[config.mk]
export PLATFORM = asap7
export DESIGN_NAME = mod12_downcounter_flat
export DESIGN_NICKNAME = d
export VERILOG_FILES = /design/src/rtl/mod_counter_pkg.sv /design/src/rtl/mod12_downcounter_if.sv /design/src/rtl/mod_down_core.sv /design/src/rtl/mod12_downcounter.sv /design/src/flat_wrapper.sv
export SDC_FILE = /design/constraint.sdc
export NUM_CORES = 1
export LEC_CHECK = 0
export CAP_MARGIN = 15
export CORE_AREA = 1 1 5.1 5.3
export CORNER = BC
export DETAILED_ROUTE_END_ITERATION = 10
export DIE_AREA = 0 0 6.1 6.3
export DONT_BUFFER_PORTS = 1
export GPL_TIMING_DRIVEN = 0
export PLACE_DENSITY_LB_ADDON = 0.25
export SKIP_LAST_GASP = 1
export SLEW_MARGIN = 10
export SYNTH_ARGS = -nofsm -noshare
export SYNTH_HDL_FRONTEND = slang
export SYNTH_HIERARCHICAL = 1
export SYNTH_MINIMUM_KEEP_SIZE = 0
export SYNTH_SLANG_ARGS = --single-unit
[constraint.sdc]
# times in ps, capacitances in fF
create_clock -name clk -period 210 [get_ports clk]
set_input_delay 31.5 -clock clk [delete_from_list [all_inputs] [get_ports clk]]
set_output_delay 31.5 -clock clk [all_outputs]
set_load 2 [all_outputs]
[src/rtl/mod_counter_pkg.sv]
// Shared definitions for the mod-N counter family (down counter and up counter).
// Contents:
//   state_e      - counter control state (IDLE / RUN / DONE), 2-bit encoding
//   DEF_MOD/W    - default modulus and count width
//   clamp_val    - saturate a requested load value into 0..mod-1
//   over_range   - true when a requested load value had to be clamped
package mod_counter_pkg;

    typedef enum logic [1:0] {
        IDLE = 2'd0,
        RUN  = 2'd1,
        DONE = 2'd2
    } state_e;

    localparam int DEF_MOD = 12;
    localparam int DEF_W   = 4;

    function automatic int clamp_val(input int v, input int mod);
        return (v > mod - 1) ? (mod - 1) : v;
    endfunction

    function automatic logic over_range(input int v, input int mod);
        return (v > mod - 1);
    endfunction

endpackage

[src/rtl/mod12_downcounter_if.sv]
// Control/status bundle of the mod-N down counter.
// master: the controlling logic (drives load/load_val/en/mode/ack, observes status)
// slave : the counter itself (drives count/zero/borrow/tc/done/load_err)
interface mod12_downcounter_if #(
    parameter int W = 4
);
    logic         load;
    logic [W-1:0] load_val;
    logic         en;
    logic         mode;
    logic         ack;
    logic [W-1:0] count;
    logic         zero;
    logic         borrow;
    logic         tc;
    logic         done;
    logic         load_err;

    modport master (
        output load, load_val, en, mode, ack,
        input  count, zero, borrow, tc, done, load_err
    );

    modport slave (
        input  load, load_val, en, mode, ack,
        output count, zero, borrow, tc, done, load_err
    );
endinterface

[src/rtl/mod_down_core.sv]
// Count register of the mod-N down counter: load (with clamp), decrement,
// and the wrap-or-stop behaviour at zero.
// Ports:
//   clk, reset   - clock, synchronous active-high reset (count -> 0)
//   load_i       - load clamped load_val_i (takes priority over dec_i)
//   load_val_i   - requested load value
//   dec_i        - consume one count this cycle
//   wrap_i       - at zero: 1 = wrap to MOD-1, 0 = hold at 0
//   count_o      - current count
//   zero_o       - count_o == 0
module mod_down_core
    import mod_counter_pkg::*;
#(
    parameter int MOD = DEF_MOD,
    parameter int W   = DEF_W
) (
    input  logic         clk,
    input  logic         reset,
    input  logic         load_i,
    input  logic [W-1:0] load_val_i,
    input  logic         dec_i,
    input  logic         wrap_i,
    output logic [W-1:0] count_o,
    output logic         zero_o
);
    localparam logic [W-1:0] MAX_CNT = W'(MOD - 1);

    logic [W-1:0] count_q;
    logic [W-1:0] count_d;

    always_comb begin
        count_d = count_q;
        if (load_i) begin
            count_d = W'(clamp_val(32'(load_val_i), MOD));
        end else if (dec_i) begin
            // Zero is never decremented, so the subtraction cannot underflow.
            if (count_q == '0) begin
                count_d = wrap_i ? MAX_CNT : '0;
            end else begin
                count_d = count_q - W'(1);
            end
        end
    end

    always_ff @(posedge clk) begin
        if (reset) begin
            count_q <= '0;
        end else begin
            count_q <= count_d;
        end
    end

    assign count_o = count_q;
    assign zero_o  = (count_q == '0);

endmodule

[src/rtl/mod12_downcounter.sv]
// Loadable mod-N down counter (default mod-12) with enable, wrap or one-shot
// mode, registered terminal-count pulse, sticky done flag and load clamp flag.
// borrow is combinational so a higher-order stage can use it as its enable.
// Ports:
//   clk, reset - clock, synchronous active-high reset
//   bus        - slave side of mod12_downcounter_if:
//                in : load, load_val, en, mode, ack
//                out: count, zero, borrow, tc, done, load_err
module mod12_downcounter
    import mod_counter_pkg::*;
#(
    parameter int MOD = DEF_MOD,
    parameter int W   = DEF_W
) (
    input  logic                   clk,
    input  logic                   reset,
    mod12_downcounter_if.slave     bus
);
    state_e       state_q, state_d;
    logic         tc_q, tc_d;
    logic         done_q, done_d;
    logic         load_err_q, load_err_d;

    logic [W-1:0] count;
    logic         zero;
    logic         dec;
    logic         fire;

    // A count is consumed only while running, enabled and not overridden by load.
    assign dec  = (state_q == RUN) && bus.en && !bus.load;
    // The zero count is being consumed this cycle: terminal count.
    assign fire = dec && zero;

    mod_down_core #(
        .MOD (MOD),
        .W   (W)
    ) u_core (
        .clk        (clk),
        .reset      (reset),
        .load_i     (bus.load),
        .load_val_i (bus.load_val),
        .dec_i      (dec),
        .wrap_i     (!bus.mode),
        .count_o    (count),
        .zero_o     (zero)
    );

    // State register
    always_ff @(posedge clk) begin
        if (reset) begin
            state_q    <= IDLE;
            tc_q       <= 1'b0;
            done_q     <= 1'b0;
            load_err_q <= 1'b0;
        end else begin
            state_q    <= state_d;
            tc_q       <= tc_d;
            done_q     <= done_d;
            load_err_q <= load_err_d;
        end
    end

    // Next-state logic
    always_comb begin
        state_d    = state_q;
        tc_d       = fire;
        load_err_d = bus.load && over_range(32'(bus.load_val), MOD);
        if (bus.load) begin
            state_d = RUN;
        end else begin
            unique case (state_q)
                IDLE: state_d = IDLE;
                RUN:  if (fire && bus.mode) state_d = DONE;
                DONE: if (bus.ack) state_d = IDLE;
                default: state_d = IDLE;
            endcase
        end
        done_d = (state_d == DONE);
    end

    // Outputs
    always_comb begin
        bus.count    = count;
        bus.zero     = zero;
        bus.borrow   = fire && !reset;
        bus.tc       = tc_q;
        bus.done     = done_q;
        bus.load_err = load_err_q;
    end

endmodule

[src/flat_wrapper.sv]
// flat-port wrapper written by rule: the top's interface ports become plain ports
module mod12_downcounter_flat import mod_counter_pkg::*;
#(
    parameter int MOD = DEF_MOD,
    parameter int W   = DEF_W
)
  (clk, reset, bus_load, bus_load_val, bus_en, bus_mode, bus_ack, bus_count, bus_zero, bus_borrow, bus_tc, bus_done, bus_load_err);
  mod12_downcounter_if #(.W(W)) bus_i ();
  input  logic clk;
  input  logic reset;
  input wire logic [$bits(bus_i.load)-1:0] bus_load;
  input wire logic [$bits(bus_i.load_val)-1:0] bus_load_val;
  input wire logic [$bits(bus_i.en)-1:0] bus_en;
  input wire logic [$bits(bus_i.mode)-1:0] bus_mode;
  input wire logic [$bits(bus_i.ack)-1:0] bus_ack;
  output wire logic [$bits(bus_i.count)-1:0] bus_count;
  output wire logic [$bits(bus_i.zero)-1:0] bus_zero;
  output wire logic [$bits(bus_i.borrow)-1:0] bus_borrow;
  output wire logic [$bits(bus_i.tc)-1:0] bus_tc;
  output wire logic [$bits(bus_i.done)-1:0] bus_done;
  output wire logic [$bits(bus_i.load_err)-1:0] bus_load_err;
  assign bus_i.load = bus_load;
  assign bus_i.load_val = bus_load_val;
  assign bus_i.en = bus_en;
  assign bus_i.mode = bus_mode;
  assign bus_i.ack = bus_ack;
  assign bus_count = bus_i.count;
  assign bus_zero = bus_i.zero;
  assign bus_borrow = bus_i.borrow;
  assign bus_tc = bus_i.tc;
  assign bus_done = bus_i.done;
  assign bus_load_err = bus_i.load_err;
  mod12_downcounter #(.MOD(MOD), .W(W)) u_core (.clk(clk), .reset(reset), .bus(bus_i));
endmodule
After elaboration in Yosys (flattened, before gate mapping) --
Index checks and enable logic that the tools add are counted.
Storage, ports and cells: bits in registers 9
Operators by class: $add $sub $neg 1, reduce and logical (&&, ||, !) cells 10, equal/unequal tests 3, muxes and demuxes 9, $lt $le $gt $ge 1
Operators by type and width (count):
- 4-bit 2-to-1 mux | 5
- 1-bit logical AND | 6
- 2-bit 2-to-1 mux | 3
- 2-bit equality test (second input constant) | 2
- 4-bit greater-than comparator (second input constant) | 1
- 4-bit logical NOT | 1
- 2-bit case mux with 2 select lines | 1
- 4-bit by 1-bit subtractor with 4-bit output (second input constant) | 1
- 2-bit by 1-bit equality test with 1-bit output (second input constant) | 1
- 1-bit logical NOT | 2
- 2-bit nonzero test | 1

Longest topological paths before layout --
Gate-level depths: netlist (run 1).
depth after elaboration 9, gate-level depth with buffers 7

Modules after synthesis --
The synthesis (run 1) kept the hierarchy.
Modules (own cells, without submodules):
- mod_down_core | cells an instance 38, instances 1, area each 4.184 um^2
- mod12_downcounter | cells an instance 23, instances 1, area each 2.683 um^2

Worst setup path after synthesis (run 1) --
Ideal clock, no wire load.
path type register to register, from register u_core.state_q[0], to register u_core.u_core.count_q[1], in the netlist u_core/u_core/count_o[1], arrival 139.7 ps, path buffers 1, cell stages (with the launch flop) 7, clock period less this slack 154.7 ps, slack 55.3 ps, path through DFFHQNx1 -> INVx1 -> AND4x1 -> BUFx6f -> AND4x1 -> AO221x1 -> AND2x2
On the way: cells in the longest elaborated chain, start to end 4
Ends and longest elaborated chain:
- start: declaration | line mod12_downcounter.sv:19 | state_e state_q, state_d;
- start signal: assignment | line mod12_downcounter.sv:56 | state_q <= state_d;
- 2-bit by 1-bit equality test with 1-bit output | line mod12_downcounter.sv:30 | assign dec = (state_q == RUN) && bus.en && !bus.load;
- 1-bit logical AND (2 in a row) | line mod12_downcounter.sv:30
- named net u_core.dec | line mod12_downcounter.sv:26 | logic dec;
- 2-bit nonzero test (no source line)
- end signal: assignment | line mod_down_core.sv:49 | count_q <= count_d;
- end: declaration | line mod_down_core.sv:28 | logic [W-1:0] count_q;
The timed path passes the listed nets, and every way through them passes these cells. A chain may end at the register's enable or synchronous reset.

Worst setup path in the final report (run 1) --
from register u_core.u_core.count_q[1], in the netlist u_core/u_core/count_o[1], to output port bus_borrow
On the way: cells in the longest elaborated chain, start to end 3
Ends and longest elaborated chain:
- 4-bit logical NOT | line mod_down_core.sv:54 | assign zero_o = (count_q == '0);
- named net bus_zero | line flat_wrapper.sv:17 | output wire logic [$bits(bus_i.zero)-1:0] bus_zero;
- 1-bit logical AND | line mod12_downcounter.sv:32 | assign fire = dec && zero;
- 1-bit logical AND | line mod12_downcounter.sv:85 | bus.borrow = fire && !reset;
- end: declaration | line flat_wrapper.sv:18 | output wire logic [$bits(bus_i.borrow)-1:0] bus_borrow;
The timed path passes the listed nets, and every way through them passes these cells.

==> results of run 1 <==
==> cells in the final DEF, fill, tap and decap left out, drive strengths merged <==
master,instances
AOI21,1
AO221,1
NAND2,2
DFFHQN,8
AND4,8
AOI221,1
INV,16
BUF,5
AND5,1
AND3,4
AO21,5
OA211,2
AND2,2
OR3,6
OA21,2
OR2,1
==> kinds of logic (layout without fill, tap and decap cells) <==
| logic type | count (synthesis) | after routing | synth area share |
|---|---|---|---|
| and+or+nand+nor | 24 | 24 | 0.338 |
| AOI/OAI and AO/OA | 12 | 12 | 0.195 |
| DFF | 8 | 8 | 0.340 |
| buffers and inverters | 17 | 21 | 0.127 |
==> synth_stat cells (all sizes together) <==
| cell | n | area (um^2) |
|---|---|---|
| INV | 16 | 0.729 |
| AND4 | 8 | 0.860 |
| DFFHQN | 8 | 2.33 |
| OR3 | 6 | 0.525 |
| AO21 | 5 | 0.437 |
| AND3 | 4 | 0.379 |
| AND2 | 2 | 0.175 |
| NAND2 | 2 | 0.175 |
| OA211 | 2 | 0.233 |
| OA21 | 2 | 0.204 |
| AND5 | 1 | 0.117 |
| AO221 | 1 | 0.146 |
| AOI21 | 1 | 0.117 |
| AOI221 | 1 | 0.204 |
| BUF | 1 | 0.146 |
| OR2 | 1 | 0.0875 |
==> sequential cells by signal (all words and copies together), names as in the netlist <==
| name | flops |
|---|---|
| u_core/bus.tc | 1 |
| u_core/state_q | 2 |
| u_core/bus.load_err | 1 |
| u_core/u_core/count_o | 4 |
==> worst reg2reg max path: cells and delay by family, from the launching register on <==
| kind | cells | stage delay (ps) |
|---|---|---|
| and+or+nand+nor | 2 | 38 |
| AOI/OAI and AO/OA | 2 | 43 |
| DFF | 1 | 40 |
| buffers and inverters | 3 | 32 |
==> layer usage <==
layer	up-vias	track usage	wire length, um
M1	221	-	-
M3	40	0.0797	56
M5	0	0.0305	11
M4	14	0.0367	18
M6	0	0	0
M7	-	0	0
M2	273	0.0829	49
==> how the worst max path moves through the flow <==
stage | to | slack (ps) | start
2_1_floorplan | u_core/u_core/count_o[1] | 55 | u_core/state_q[0]
3_3_place_gp | u_core/u_core/count_o[1] | 53 | u_core/state_q[0]
3_5_place_dp | u_core/u_core/count_o[1] | 52 | u_core/state_q[0]
4_1_cts | bus_borrow | 34 | u_core/u_core/count_o[1]
5_1_grt | bus_borrow | 31 | u_core/u_core/count_o[1]
6_report | bus_borrow | 34 | u_core/u_core/count_o[1]
==> metrics by stage <==
step	util	hold slack [ps]	worst slack, ps	std cells
4_1_cts	0.490	2.31	34.3	95
5_1_grt	0.490	0.929	30.7	95
2_1_floorplan	-	26.2	55.3	61
3_5_place_dp	0.472	26.7	51.7	91
6_report	0.490	2.48	34.4	95
3_3_place_gp	0.472	26.6	52.6	91
==> final cells by class <==
cell class,count,area [um^2],share of cell area
Buffer,1,0.146,0.0181
Clock buffer,3,0.219,0.0272
Inverter,16,0.729,0.0907
Multi-Input combinational cell,36,3.66,0.456
Sequential cell,8,2.33,0.290
Tap cell,30,0.875,0.109
Timing Repair Buffer,1,0.0729,0.00907
==> power groups by stage <==
stage / registers (W) / clock network [W] / logic, W
final: 0.0000647 / 0.0000388 / 0.0000267
after CTS: 0.0000647 / 0.0000395 / 0.0000269
after global routing: 0.0000650 / 0.0000419 / 0.0000279
after floorplan: 0.0000659 / 0 / 0.0000244
after global placement: 0.0000663 / 0 / 0.0000264
after detailed placement: 0.0000663 / 0 / 0.0000264
==> timing repair <==
action                                  in CTS  in global routing
endpoints found under the setup margin       0                  0
hold buffers                                 1                  0
endpoints found under the hold margin        1                  0
gates resized for setup                      0                  0
==> results.md, run 1 <==
Run status:
- The flow ran to the end, and the final reports show no timing, DRC or antenna violations.

Critical path:
- The worst-path maximum fanout is 6.
- The startpoint class of the critical path is a register.
- The delay of the slowest cell on the worst path is 49 ps.
- The setup slack of the most critical reg-to-reg path is 53 ps.
- Walking the worst path, the cells encountered are AND4x2 -> AND3x2.
- The depth of the most critical reg-to-reg path is 7.
- The critical path class is reg -> out.
- The endpoint of the worst-slack reg-to-reg timing path is u_core/u_core/count_o[1].
- The startpoint of the worst register-to-register path is u_core/state_q[0].
- In this run the number of cells on the critical path is 2.
- The arrival time reported for the critical path endpoint is 144 ps.
- STA classifies the critical path endpoint as an output port.
- Grouping stages by cell kind, the critical path spends the most delay in simple AND/OR/NAND/NOR gates.
- Together, buffers and inverters on the worst path number 0.
- For this design, the slowest cell found on the critical path is DFFHQNx1_ASAP7_75t_R.
- Data on the critical path is required at its endpoint by 179 ps.

Layout:
- The proportion of layout cells with a drive suffix above 1 is 0.292.
- The number of filler cells placed in the layout is 88.
- The repair_antennas step left the layout with diodes totalling 0.
- At the end of the flow, the number of nets in the layout was 77.
- The post-route cell area is 8.03 um^2.
- Relative to the synthesized area, the layout overhead comes to 17.0%.

Die:
- The height of the die is 6.30 um.
- During I/O placement, the number of pins put on the boundary was 19.
- The placement row count is 15.
- The area of the core is 16.4 um^2.
- The die boundary width is 6.10 um.
- The die covers 38.4 um^2.
- For this configuration, the core starts out at a cell density of 0.419.

Global routing:
- The first global-routing pass estimated 216 um of wire.
- The via count of the first global-routing pass is 546.
- Global routing finished with a remaining overflow of 0.
- Entering global routing, the biggest net connects 11 pins.
- Across every metal layer, demand over resource in global routing totals 0.0460.

STA:
- The relative max-transition margin is 0.888.
- The count of final setup violators is 0.
- The total count of hold-check failures in the final report is 0.
- The final number of max-transition violations came to 0.
- The clock period minus worst slack is 176 ps.
- The final setup skew is 1.13 ps.
- The accumulated negative setup slack is 0 ps.
- Setup repair after global routing left no endpoint under its margin.
- The transition time of the tightest slew-check pin is 35.8 ps.
- For this run, the top clock speed supported by timing is 5690 MHz.
- Dividing the final minimum period by the clock period gives 0.836.

Clock tree:
- The H-tree depth is 1.
- Clock tree synthesis inserted a total of 3 buffers.
- The clock tree from TritonCTS is done.
- The cell sitting at the root of the clock tree is a BUFx2_ASAP7_75t_R.
- The maximum root-to-sink buffer count is 2.
- After clock tree synthesis, the clock-pin slew on the worst setup and hold paths is 11 ps.
- The clock reaches the later pin of the worst-skew pair after 28 ps.
- CTS saw 8 sinks.
- After clock tree synthesis, the setup repair step added 0 buffers.

Detailed routing:
- The detailed router's first-iteration violation count is 3.
- The routed wire length per instance is 1.42 um.
- The final route contains 548 vias.
- The first detailed-routing pass ran for 2 iterations.
- After detailed routing, the number of vias per cell comes to 5.77.
- After detailed routing, the number of remaining DRC violations is 0.
- The total detailed-routing wirelength is 135 um.
- In this run the remaining antenna-violating nets after routing total 0.

Min path:
- The worst hold endpoint is u_core/bus.load_err.
- The worst hold path begins at bus_load_val[2].
- The class of the tightest hold or removal check is in -> reg.
- The hold-critical path depth is 1.

Synth:
- The netlist uses 19 different library cells.
- The cell area that synthesis handed to floorplanning was 6.87 um^2.
- Counting every instance in the synthesized netlist gives 61.
- During synthesis, Yosys emitted a total of 34 warnings.
- The register bit count reported by yosys is 8.
- The sequential cell area fraction in the yosys report is 0.340.
- Synthesis produced a netlist with a net count of 71.
- After synthesis, the mean cell area works out to 0.113 um^2.

Place:
- After detailed placement, the total cell area comes to 7.74 um^2.
- The wire-length estimate of the detail-placed layout is 111 um.
- The number of port buffers is 0.
- Routability-driven placement finished with a final weighted congestion of 0.498.

Power:
- VDD sags by at most 3.15 mV.
- The clock share of power is 0.298.
- The internal cell power is 0.0000930 W.
- The analysis attributes to net switching a power of 0.0000372 W.
- The power per standard cell area is 16200 nW/um^2.
- Of the total power, the share spent switching nets is 0.286.
- Total power for the finished layout comes to 0.000130 W.
- The share of total power dissipated in combinational logic is 0.205.
- Of the total power, registers draw 0.497.
- The leakage power is 4.62 nW.

Run:
- Across the run, the number of max-cap violations was 0.
No activity file was read; power rests on OpenSTA's default activity.
==> run 2, diff against run 1 <==
- clock period: 210 -> 180 ps (I/O delays scaled with it)
==> results.md, run 2 (synthesis gave the netlist of run 1 again) <==
Run status:
- Result of the run: complete, no violations (unchanged).

Detailed routing:
- The average vias per placed instance is 5.66 (was 5.77).
- The total via count in the routed design is 555 (was 548).
- The total detailed-routing wirelength is 137 um (was 135 um).
- The number of iterations in the first detailed-routing pass came to 2 (unchanged).
- The detailed router's first-iteration violation count was 4 (was 3).
- The post-route antenna net violation count is 0 (unchanged).
- The routed wire length per instance is 1.40 um (was 1.42 um).
- The number of remaining DRC errors came to 0 (unchanged).

Clock tree:
- The sink count of the clock tree came to 8 (unchanged).
- The quantity of gates resized following cts is 0 (unchanged).
- The maximum root-to-sink buffer count is 2 (unchanged).
- The root buffer cell was BUFx2_ASAP7_75t_R (unchanged).
- The clock tree from TritonCTS was done (unchanged).
- The clock-pin slew of the registers on the worst-case setup and hold paths came to 11 ps (about the same).
- The number of buffers created by CTS is 3 (unchanged).
- The H-tree depth is 1 (unchanged).
- The post-CTS setup repair buffer count is 0 (unchanged).
- The hold buffer count at CTS is 4 (was 1).
- The clock latency at the later pin of the worst-skew pair came to 28 ps (about the same).

Global routing:
- The wire length of the first global-routing pass is 216 um (unchanged).
- The largest net degree at the start of global routing is 11 (unchanged).
- The global-route M2 utilization is 0.0839 (was 0.0829).
- The global routing M3 resource utilization is 0.0797 (unchanged).
- The via count of the first global-routing pass is 551 (was 546).
- The total routing usage reported by global routing is 0.0460 (unchanged).
- The highest-utilization routing layer at the global route stage is M2 (unchanged).
- The M4 global-route usage was 0.0356 (was 0.0367).
- The remaining global-route overflow is 0 (unchanged).

Layout:
- The area of all sequential standard cells was 2.33 um^2 (unchanged).
- The area of combinational cells with multiple inputs is 3.66 um^2 (unchanged).
- The number of flip-flops in the largest register is 4 (unchanged).
- The number of filler cells placed in the layout is 91 (was 88).
- The net count of the finished layout is 80 (was 77).
- Highest-count cells in the layout ignoring fill and taps: 14 x INVx1_ASAP7_75t_R, 8 x DFFHQNx1_ASAP7_75t_R, 7 x BUFx2_ASAP7_75t_R (was 14 x INVx1_ASAP7_75t_R, 8 x DFFHQNx1_ASAP7_75t_R, 6 x OR3x1_ASAP7_75t_R).
- The most common cell after layout, fill and taps aside is INVx1_ASAP7_75t_R (unchanged).
- The layout overhead on the synthesized area is 20.2% (was 17.0%).
- The proportion of layout cells with a drive suffix above 1 is 0.324 (was 0.292).
- The count of inserted antenna diode cells is 0 (unchanged).

Critical path:
- The startpoint of the worst register-to-register path is u_core/state_q[0] (unchanged).
- The launch point of the worst path was u_core/u_core/count_o[1] (unchanged).
- The startpoint class of the critical path is a register (unchanged).
- The depth of the most critical reg-to-reg path was 7 (unchanged).
- Cell Chain, Critical Path: AND4x2 -> AND3x2 (unchanged).
- The delay of the slowest cell on the worst path was 49 ps (about the same).
- The destination of the critical timing path was bus_borrow (unchanged).
- The highest-delay cell along the critical path was DFFHQNx1_ASAP7_75t_R (unchanged).
- The critical path class is reg -> out (unchanged).
- The endpoint of the worst-slack reg-to-reg timing path is u_core/u_core/count_o[1] (unchanged).
- The total number of cells along the worst setup path is 2 (unchanged).
- The kind of end point of the critical path is an output port (unchanged).
- The number of buffers and inverters on the critical path is 0 (unchanged).
- The setup slack of the most critical reg-to-reg path is 24 ps (was 53 ps).
- The worst-path maximum fanout came to 6 (unchanged).
- The gate family responsible for the most delay along the worst path is simple AND/OR/NAND/NOR gates (unchanged).
- The arrival time reported for the critical path endpoint is 144 ps (about the same).
- The required time at the endpoint of the critical path is 153 ps (was 179 ps).

Power:
- The power per standard cell area is 18600 nW/um^2 (was 16200 nW/um^2).
- The post-route total power is 0.000153 W (was 0.000130 W).
- The worst-case vdd ir drop came to 3.69 mV (was 3.15 mV).
- The leakage power is 4.77 nW (was 4.62 nW).

STA:
- The final setup skew is 1.11 ps (was 1.13 ps).
- The part of the cycle the worst path needs is 0.950.
- The relative max-transition margin came to 0.889 (was 0.888).
- For this run, the top clock speed supported by timing is 5850 MHz.
- The total count of hold-check failures in the final report is 0 (unchanged).
- The transition time of the tightest slew-check pin came to 35.4 ps (was 35.8 ps).
- Unrepaired setup endpoints after global routing: no (unchanged).
- The accumulated negative setup slack came to 0 ps (unchanged).
- For the finished layout, the period the worst path requires is 171 ps.
- The final number of max-transition violations came to 0 (unchanged).
- The count of final setup violators came to 0 (unchanged).

Die:
- The number of I/O pins is 19 (unchanged).
- The starting utilization of the core area came to 0.419 (unchanged).
- The die boundary width is 6.10 um (unchanged).
- The die footprint came to 38.4 um^2 (unchanged).
- The height of the die is 6.30 um (unchanged).
- The placement row count came to 15 (unchanged).
- The area of the core is 16.4 um^2 (unchanged).

Run:
- The number of max-cap violations is 0 (unchanged).

Min path:
- The class of the tightest hold or removal check is in -> reg (unchanged).

Place:
- The number of port buffers is 0 (unchanged).
- The last weighted congestion value of the routability-driven placer came to 0.498 (unchanged).
- The detailed placer's ending HPWL was 111 um (unchanged).
==> run 2: cell types whose count changed in the layout (fill, tap and decap cells not counted) <==
cell,previous run,this run
BUFx2_ASAP7_75t_R,4,7
==> run 2: worst min path at each step <==
stage / startpoint / endpoint / slack [ps] / cells past startpoint
2_1_floorplan: reset / u_core/state_q[0] / 22 / 1
3_3_place_gp: reset / u_core/state_q[0] / 22 / 1
3_5_place_dp: reset / u_core/state_q[0] / 22 / 1
4_1_cts: reset / u_core/u_core/count_o[2] / 8 / 2
5_1_grt: reset / u_core/u_core/count_o[2] / 8 / 2
6_report: reset / u_core/u_core/count_o[2] / 8 / 2
==> run 2: routing by layer <==
metal / vias to the layer above / wire length [um]
M1: 227 / -
M2: 275 / 51
M3: 39 / 57
M4: 14 / 16
M5: 0 / 11
M6: 0 / 0
M7: - / 0
==> run 2: stage by stage <==
step | hold WS (ps) | area [um^2] | std cells | worst slack [ps] | utilization
4_1_cts | 8.12 | 8.25 | 98 | 8.80 | 0.503
3_5_place_dp | 22.2 | 7.74 | 91 | 21.7 | 0.472
2_1_floorplan | 21.7 | 6.87 | 61 | 25.3 | -
6_report | 8.49 | 8.25 | 98 | 9.01 | 0.503
3_3_place_gp | 22.1 | 7.74 | 91 | 22.6 | 0.472
5_1_grt | 7.88 | 8.25 | 98 | 5.21 | 0.503
==> run 2: area by class of cell <==
| class | count | share of cell area |
|---|---|---|
| multi-input cells | 36 | 0.443 |
| well taps | 30 | 0.106 |
| inverters | 16 | 0.0883 |
| repair buffers | 4 | 0.0353 |
| plain buffers | 1 | 0.0177 |
| flip-flops and latches | 8 | 0.283 |
| clock buffers | 3 | 0.0265 |
==> run 2: worst reg2reg max path: cells and delay by family, from the launching register on <==
family	cells	stage delay, ps
buffers and inverters	3	32
and+or+nand+nor	2	38
AOI/OAI and AO/OA	2	43
DFF	1	40
==> run 2: power by group <==
part	leakage (nW)	internal (W)	switching, W
clock network	0.130	0.0000223	0.0000230
logic	3.34	0.0000161	0.0000165
registers	1.29	0.0000712	0.00000438
total	4.77	0.000110	0.0000438
==> run 3, diff against run 2 <==
==> constraint.sdc (replaced) <==
# times in ps, capacitances in fF
create_clock -name clk -period 180 [get_ports clk]
set_input_delay 0 -clock clk [delete_from_list [all_inputs] [get_ports clk]]
set_output_delay 0 -clock clk [all_outputs]
set_load 2 [all_outputs]
==> results.md, run 3 (synthesis gave the netlist of run 1 again) <==
Min path:
- The class of the tightest hold or removal check is in -> reg (unchanged).
- The startpoint of the tightest hold check path was bus_load_val[3] (was reset).
- The worst hold endpoint was u_core/u_core/count_o[1] (was u_core/u_core/count_o[2]).
- The hold-critical path depth is 3 (was 2).

Die:
- The area of the core is 16.4 um^2 (unchanged).
- The number of I/O pins came to 19 (unchanged).
- The starting utilization of the core area is 0.419 (unchanged).
- The height of the die is 6.30 um (unchanged).
- The placement row count is 15 (unchanged).
- The die boundary width is 6.10 um (unchanged).
- The die footprint came to 38.4 um^2 (unchanged).

Critical path:
- The worst-path maximum fanout is 6 (unchanged).
- The required time at the endpoint of the critical path is 201 ps (was 153 ps).
- The critical path class is reg -> reg (was reg -> out).
- The depth of the most critical reg-to-reg path is 5 (was 7).
- The startpoint of the worst register-to-register path was u_core/u_core/count_o[1] (was u_core/state_q[0]).
- The arrival time reported for the critical path endpoint was 179 ps (was 144 ps).
- The kind of end point of the critical path is a register (was output port).
- The setup slack of the most critical reg-to-reg path is 22 ps (was 24 ps).
- The endpoint of the worst-slack reg-to-reg timing path is u_core/u_core/count_o[3] (was u_core/u_core/count_o[1]).
- The startpoint class of the critical path is a register (unchanged).

Place:
- The number of port buffers came to 0 (unchanged).
- The instance area after placement is 7.74 um^2 (unchanged).
- The last weighted congestion value of the routability-driven placer is 0.498 (unchanged).
- The detailed placer's ending HPWL is 111 um (unchanged).

Run:
- The number of max-cap violations was 0 (unchanged).

Clock tree:
- The clock latency at the later pin of the worst-skew pair is 28 ps (about the same).
- The clock tree from TritonCTS was done (unchanged).
- The root buffer cell is BUFx2_ASAP7_75t_R (unchanged).
- The maximum root-to-sink buffer count is 2 (unchanged).
- The H-tree depth is 1 (unchanged).
- The number of buffers created by CTS was 3 (unchanged).
- The quantity of gates resized following cts was 0 (unchanged).
- The sink count of the clock tree is 8 (unchanged).
- The clock-pin slew of the registers on the worst-case setup and hold paths is 12 ps (was 11 ps).

Layout:
- The net count of the finished layout was 95 (was 80).
- The most common cell after layout, fill and taps aside is BUFx2_ASAP7_75t_R (was INVx1_ASAP7_75t_R).
- The count of inserted antenna diode cells is 0 (unchanged).
- Highest-count cells in the layout ignoring fill and taps: 22 x BUFx2_ASAP7_75t_R, 14 x INVx1_ASAP7_75t_R, 8 x DFFHQNx1_ASAP7_75t_R (was 14 x INVx1_ASAP7_75t_R, 8 x DFFHQNx1_ASAP7_75t_R, 7 x BUFx2_ASAP7_75t_R).
- The layout overhead on the synthesized area was 36.1% (was 20.2%).
- The number of filler cells placed in the layout is 92 (was 91).
- The post-route cell area is 9.35 um^2 (was 8.25 um^2).
- The proportion of layout cells with a drive suffix above 1 came to 0.446 (was 0.324).
- The number of flip-flops in the largest register was 4 (unchanged).

Power:
- The power per standard cell area is 17400 nW/um^2 (was 18600 nW/um^2).
- The worst-case vdd ir drop is 3.61 mV (was 3.69 mV).
- The leakage power is 5.52 nW (was 4.77 nW).

STA:
- The clock period minus worst slack came to 158 ps (was 171 ps).
- The total count of hold-check failures in the final report was 0 (unchanged).
- The final number of max-transition violations is 0 (unchanged).
- The transition time of the tightest slew-check pin is 35.5 ps (was 35.4 ps).
- The final setup skew is 1.14 ps (was 1.11 ps).
- The accumulated negative setup slack was 0 ps (unchanged).
- The part of the cycle the worst path needs is 0.880 (was 0.950).
- The maximum clock frequency is 6310 MHz (was 5850 MHz).
- Unrepaired setup endpoints after global routing: no (unchanged).
- The relative max-transition margin is 0.889 (about the same).
- The count of final setup violators is 0 (unchanged).

Global routing:
- The wire length of the first global-routing pass came to 240 um (was 216 um).
- The largest net degree at the start of global routing is 11 (unchanged).
- The via count of the first global-routing pass is 611 (was 551).
- The total routing usage reported by global routing is 0.0508 (was 0.0460).
- The remaining global-route overflow is 0 (unchanged).

Detailed routing:
- The average vias per placed instance is 5.65 (was 5.66).
- The number of iterations in the first detailed-routing pass is 2 (unchanged).
- The total detailed-routing wirelength is 148 um (was 137 um).
- The detailed router's first-iteration violation count is 5 (was 4).
- The total via count in the routed design was 638 (was 555).
- The number of remaining DRC errors is 0 (unchanged).
- The routed wire length per instance is 1.31 um (was 1.40 um).
- The post-route antenna net violation count is 0 (unchanged).

Run status:
- Result of the run: complete, no violations (unchanged).
-- run 3: cell count changes in the layout (fill, tap and decap cells not counted), sizes merged --
cell	previous run	this run
BUF	8	23
-- run 3: per-stage QoR --
| step | total power (W) | hold slack [ps] | utilization | setup slack [ps] | cells |
|---|---|---|---|---|---|
| finish | 0.000162 | 0.208 | 0.570 | 21.6 | 113 |
| global route | 0.000167 | 0.411 | 0.570 | 17.9 | 113 |
| CTS | 0.000163 | 0.257 | 0.570 | 22.4 | 113 |
| detailed placement | 0.000108 | -4.79 | 0.472 | 21.7 | 91 |
| global placement | 0.000108 | -4.92 | 0.472 | 22.6 | 91 |
| floorplan | 0.000105 | -5.27 | - | 25.3 | 61 |
-- run 3: how the worst max path moves through the flow --
| stage | from | end | slack, ps |
|---|---|---|---|
| floorplan | u_core/state_q[0] | u_core/u_core/count_o[1] | 25 |
| global placement | u_core/state_q[0] | u_core/u_core/count_o[1] | 23 |
| detailed placement | u_core/state_q[0] | u_core/u_core/count_o[1] | 22 |
| CTS | u_core/u_core/count_o[1] | u_core/u_core/count_o[3] | 22 |
| global route | u_core/u_core/count_o[1] | u_core/u_core/count_o[3] | 18 |
| finish | u_core/u_core/count_o[1] | u_core/u_core/count_o[3] | 22 |
-- run 3: repair_timing --
action,CTS,global route
setup buffers,0,0
endpoints found under the setup margin,0,0
hold buffers,19,0
endpoints found under the hold margin,8,0
-- run 3: layout make-up --
cell class | instances | area [um^2] | share of cell area
Multi-Input combinational cell | 36 | 3.66 | 0.392
Sequential cell | 8 | 2.33 | 0.250
Timing Repair Buffer | 19 | 1.39 | 0.148
Tap cell | 30 | 0.875 | 0.0936
Inverter | 16 | 0.729 | 0.0780
Clock buffer | 3 | 0.219 | 0.0234
Buffer | 1 | 0.146 | 0.0156
-- run 3: power by group --
part           total (W)  internal (W)  switching (W)
sequential     0.0000755     0.0000711     0.00000436
combinational  0.0000409     0.0000212      0.0000197
clock          0.0000461     0.0000224      0.0000237
-- run 3: metal layers --
metal | routed length [um] | global-route usage | vias up | part of all wire
M5 | 8 | 0.0261 | 0 | 0.054
M6 | 0 | 0 | 0 | 0
M1 | - | - | 257 | -
M4 | 17 | 0.0321 | 14 | 0.11
M2 | 54 | 0.0942 | 323 | 0.36
M7 | 0 | 0 | - | 0
M3 | 68 | 0.0976 | 44 | 0.46
-- run 3: critical path, stage by stage, from the launching register on --
cell and delay (ps):
DFFHQNx1_ASAP7_75t_R 49, AND4x2_ASAP7_75t_R 39, AND4x1_ASAP7_75t_R 24, AO21x1_ASAP7_75t_R 12
OA21x2_ASAP7_75t_R 15, BUFx2_ASAP7_75t_R 12
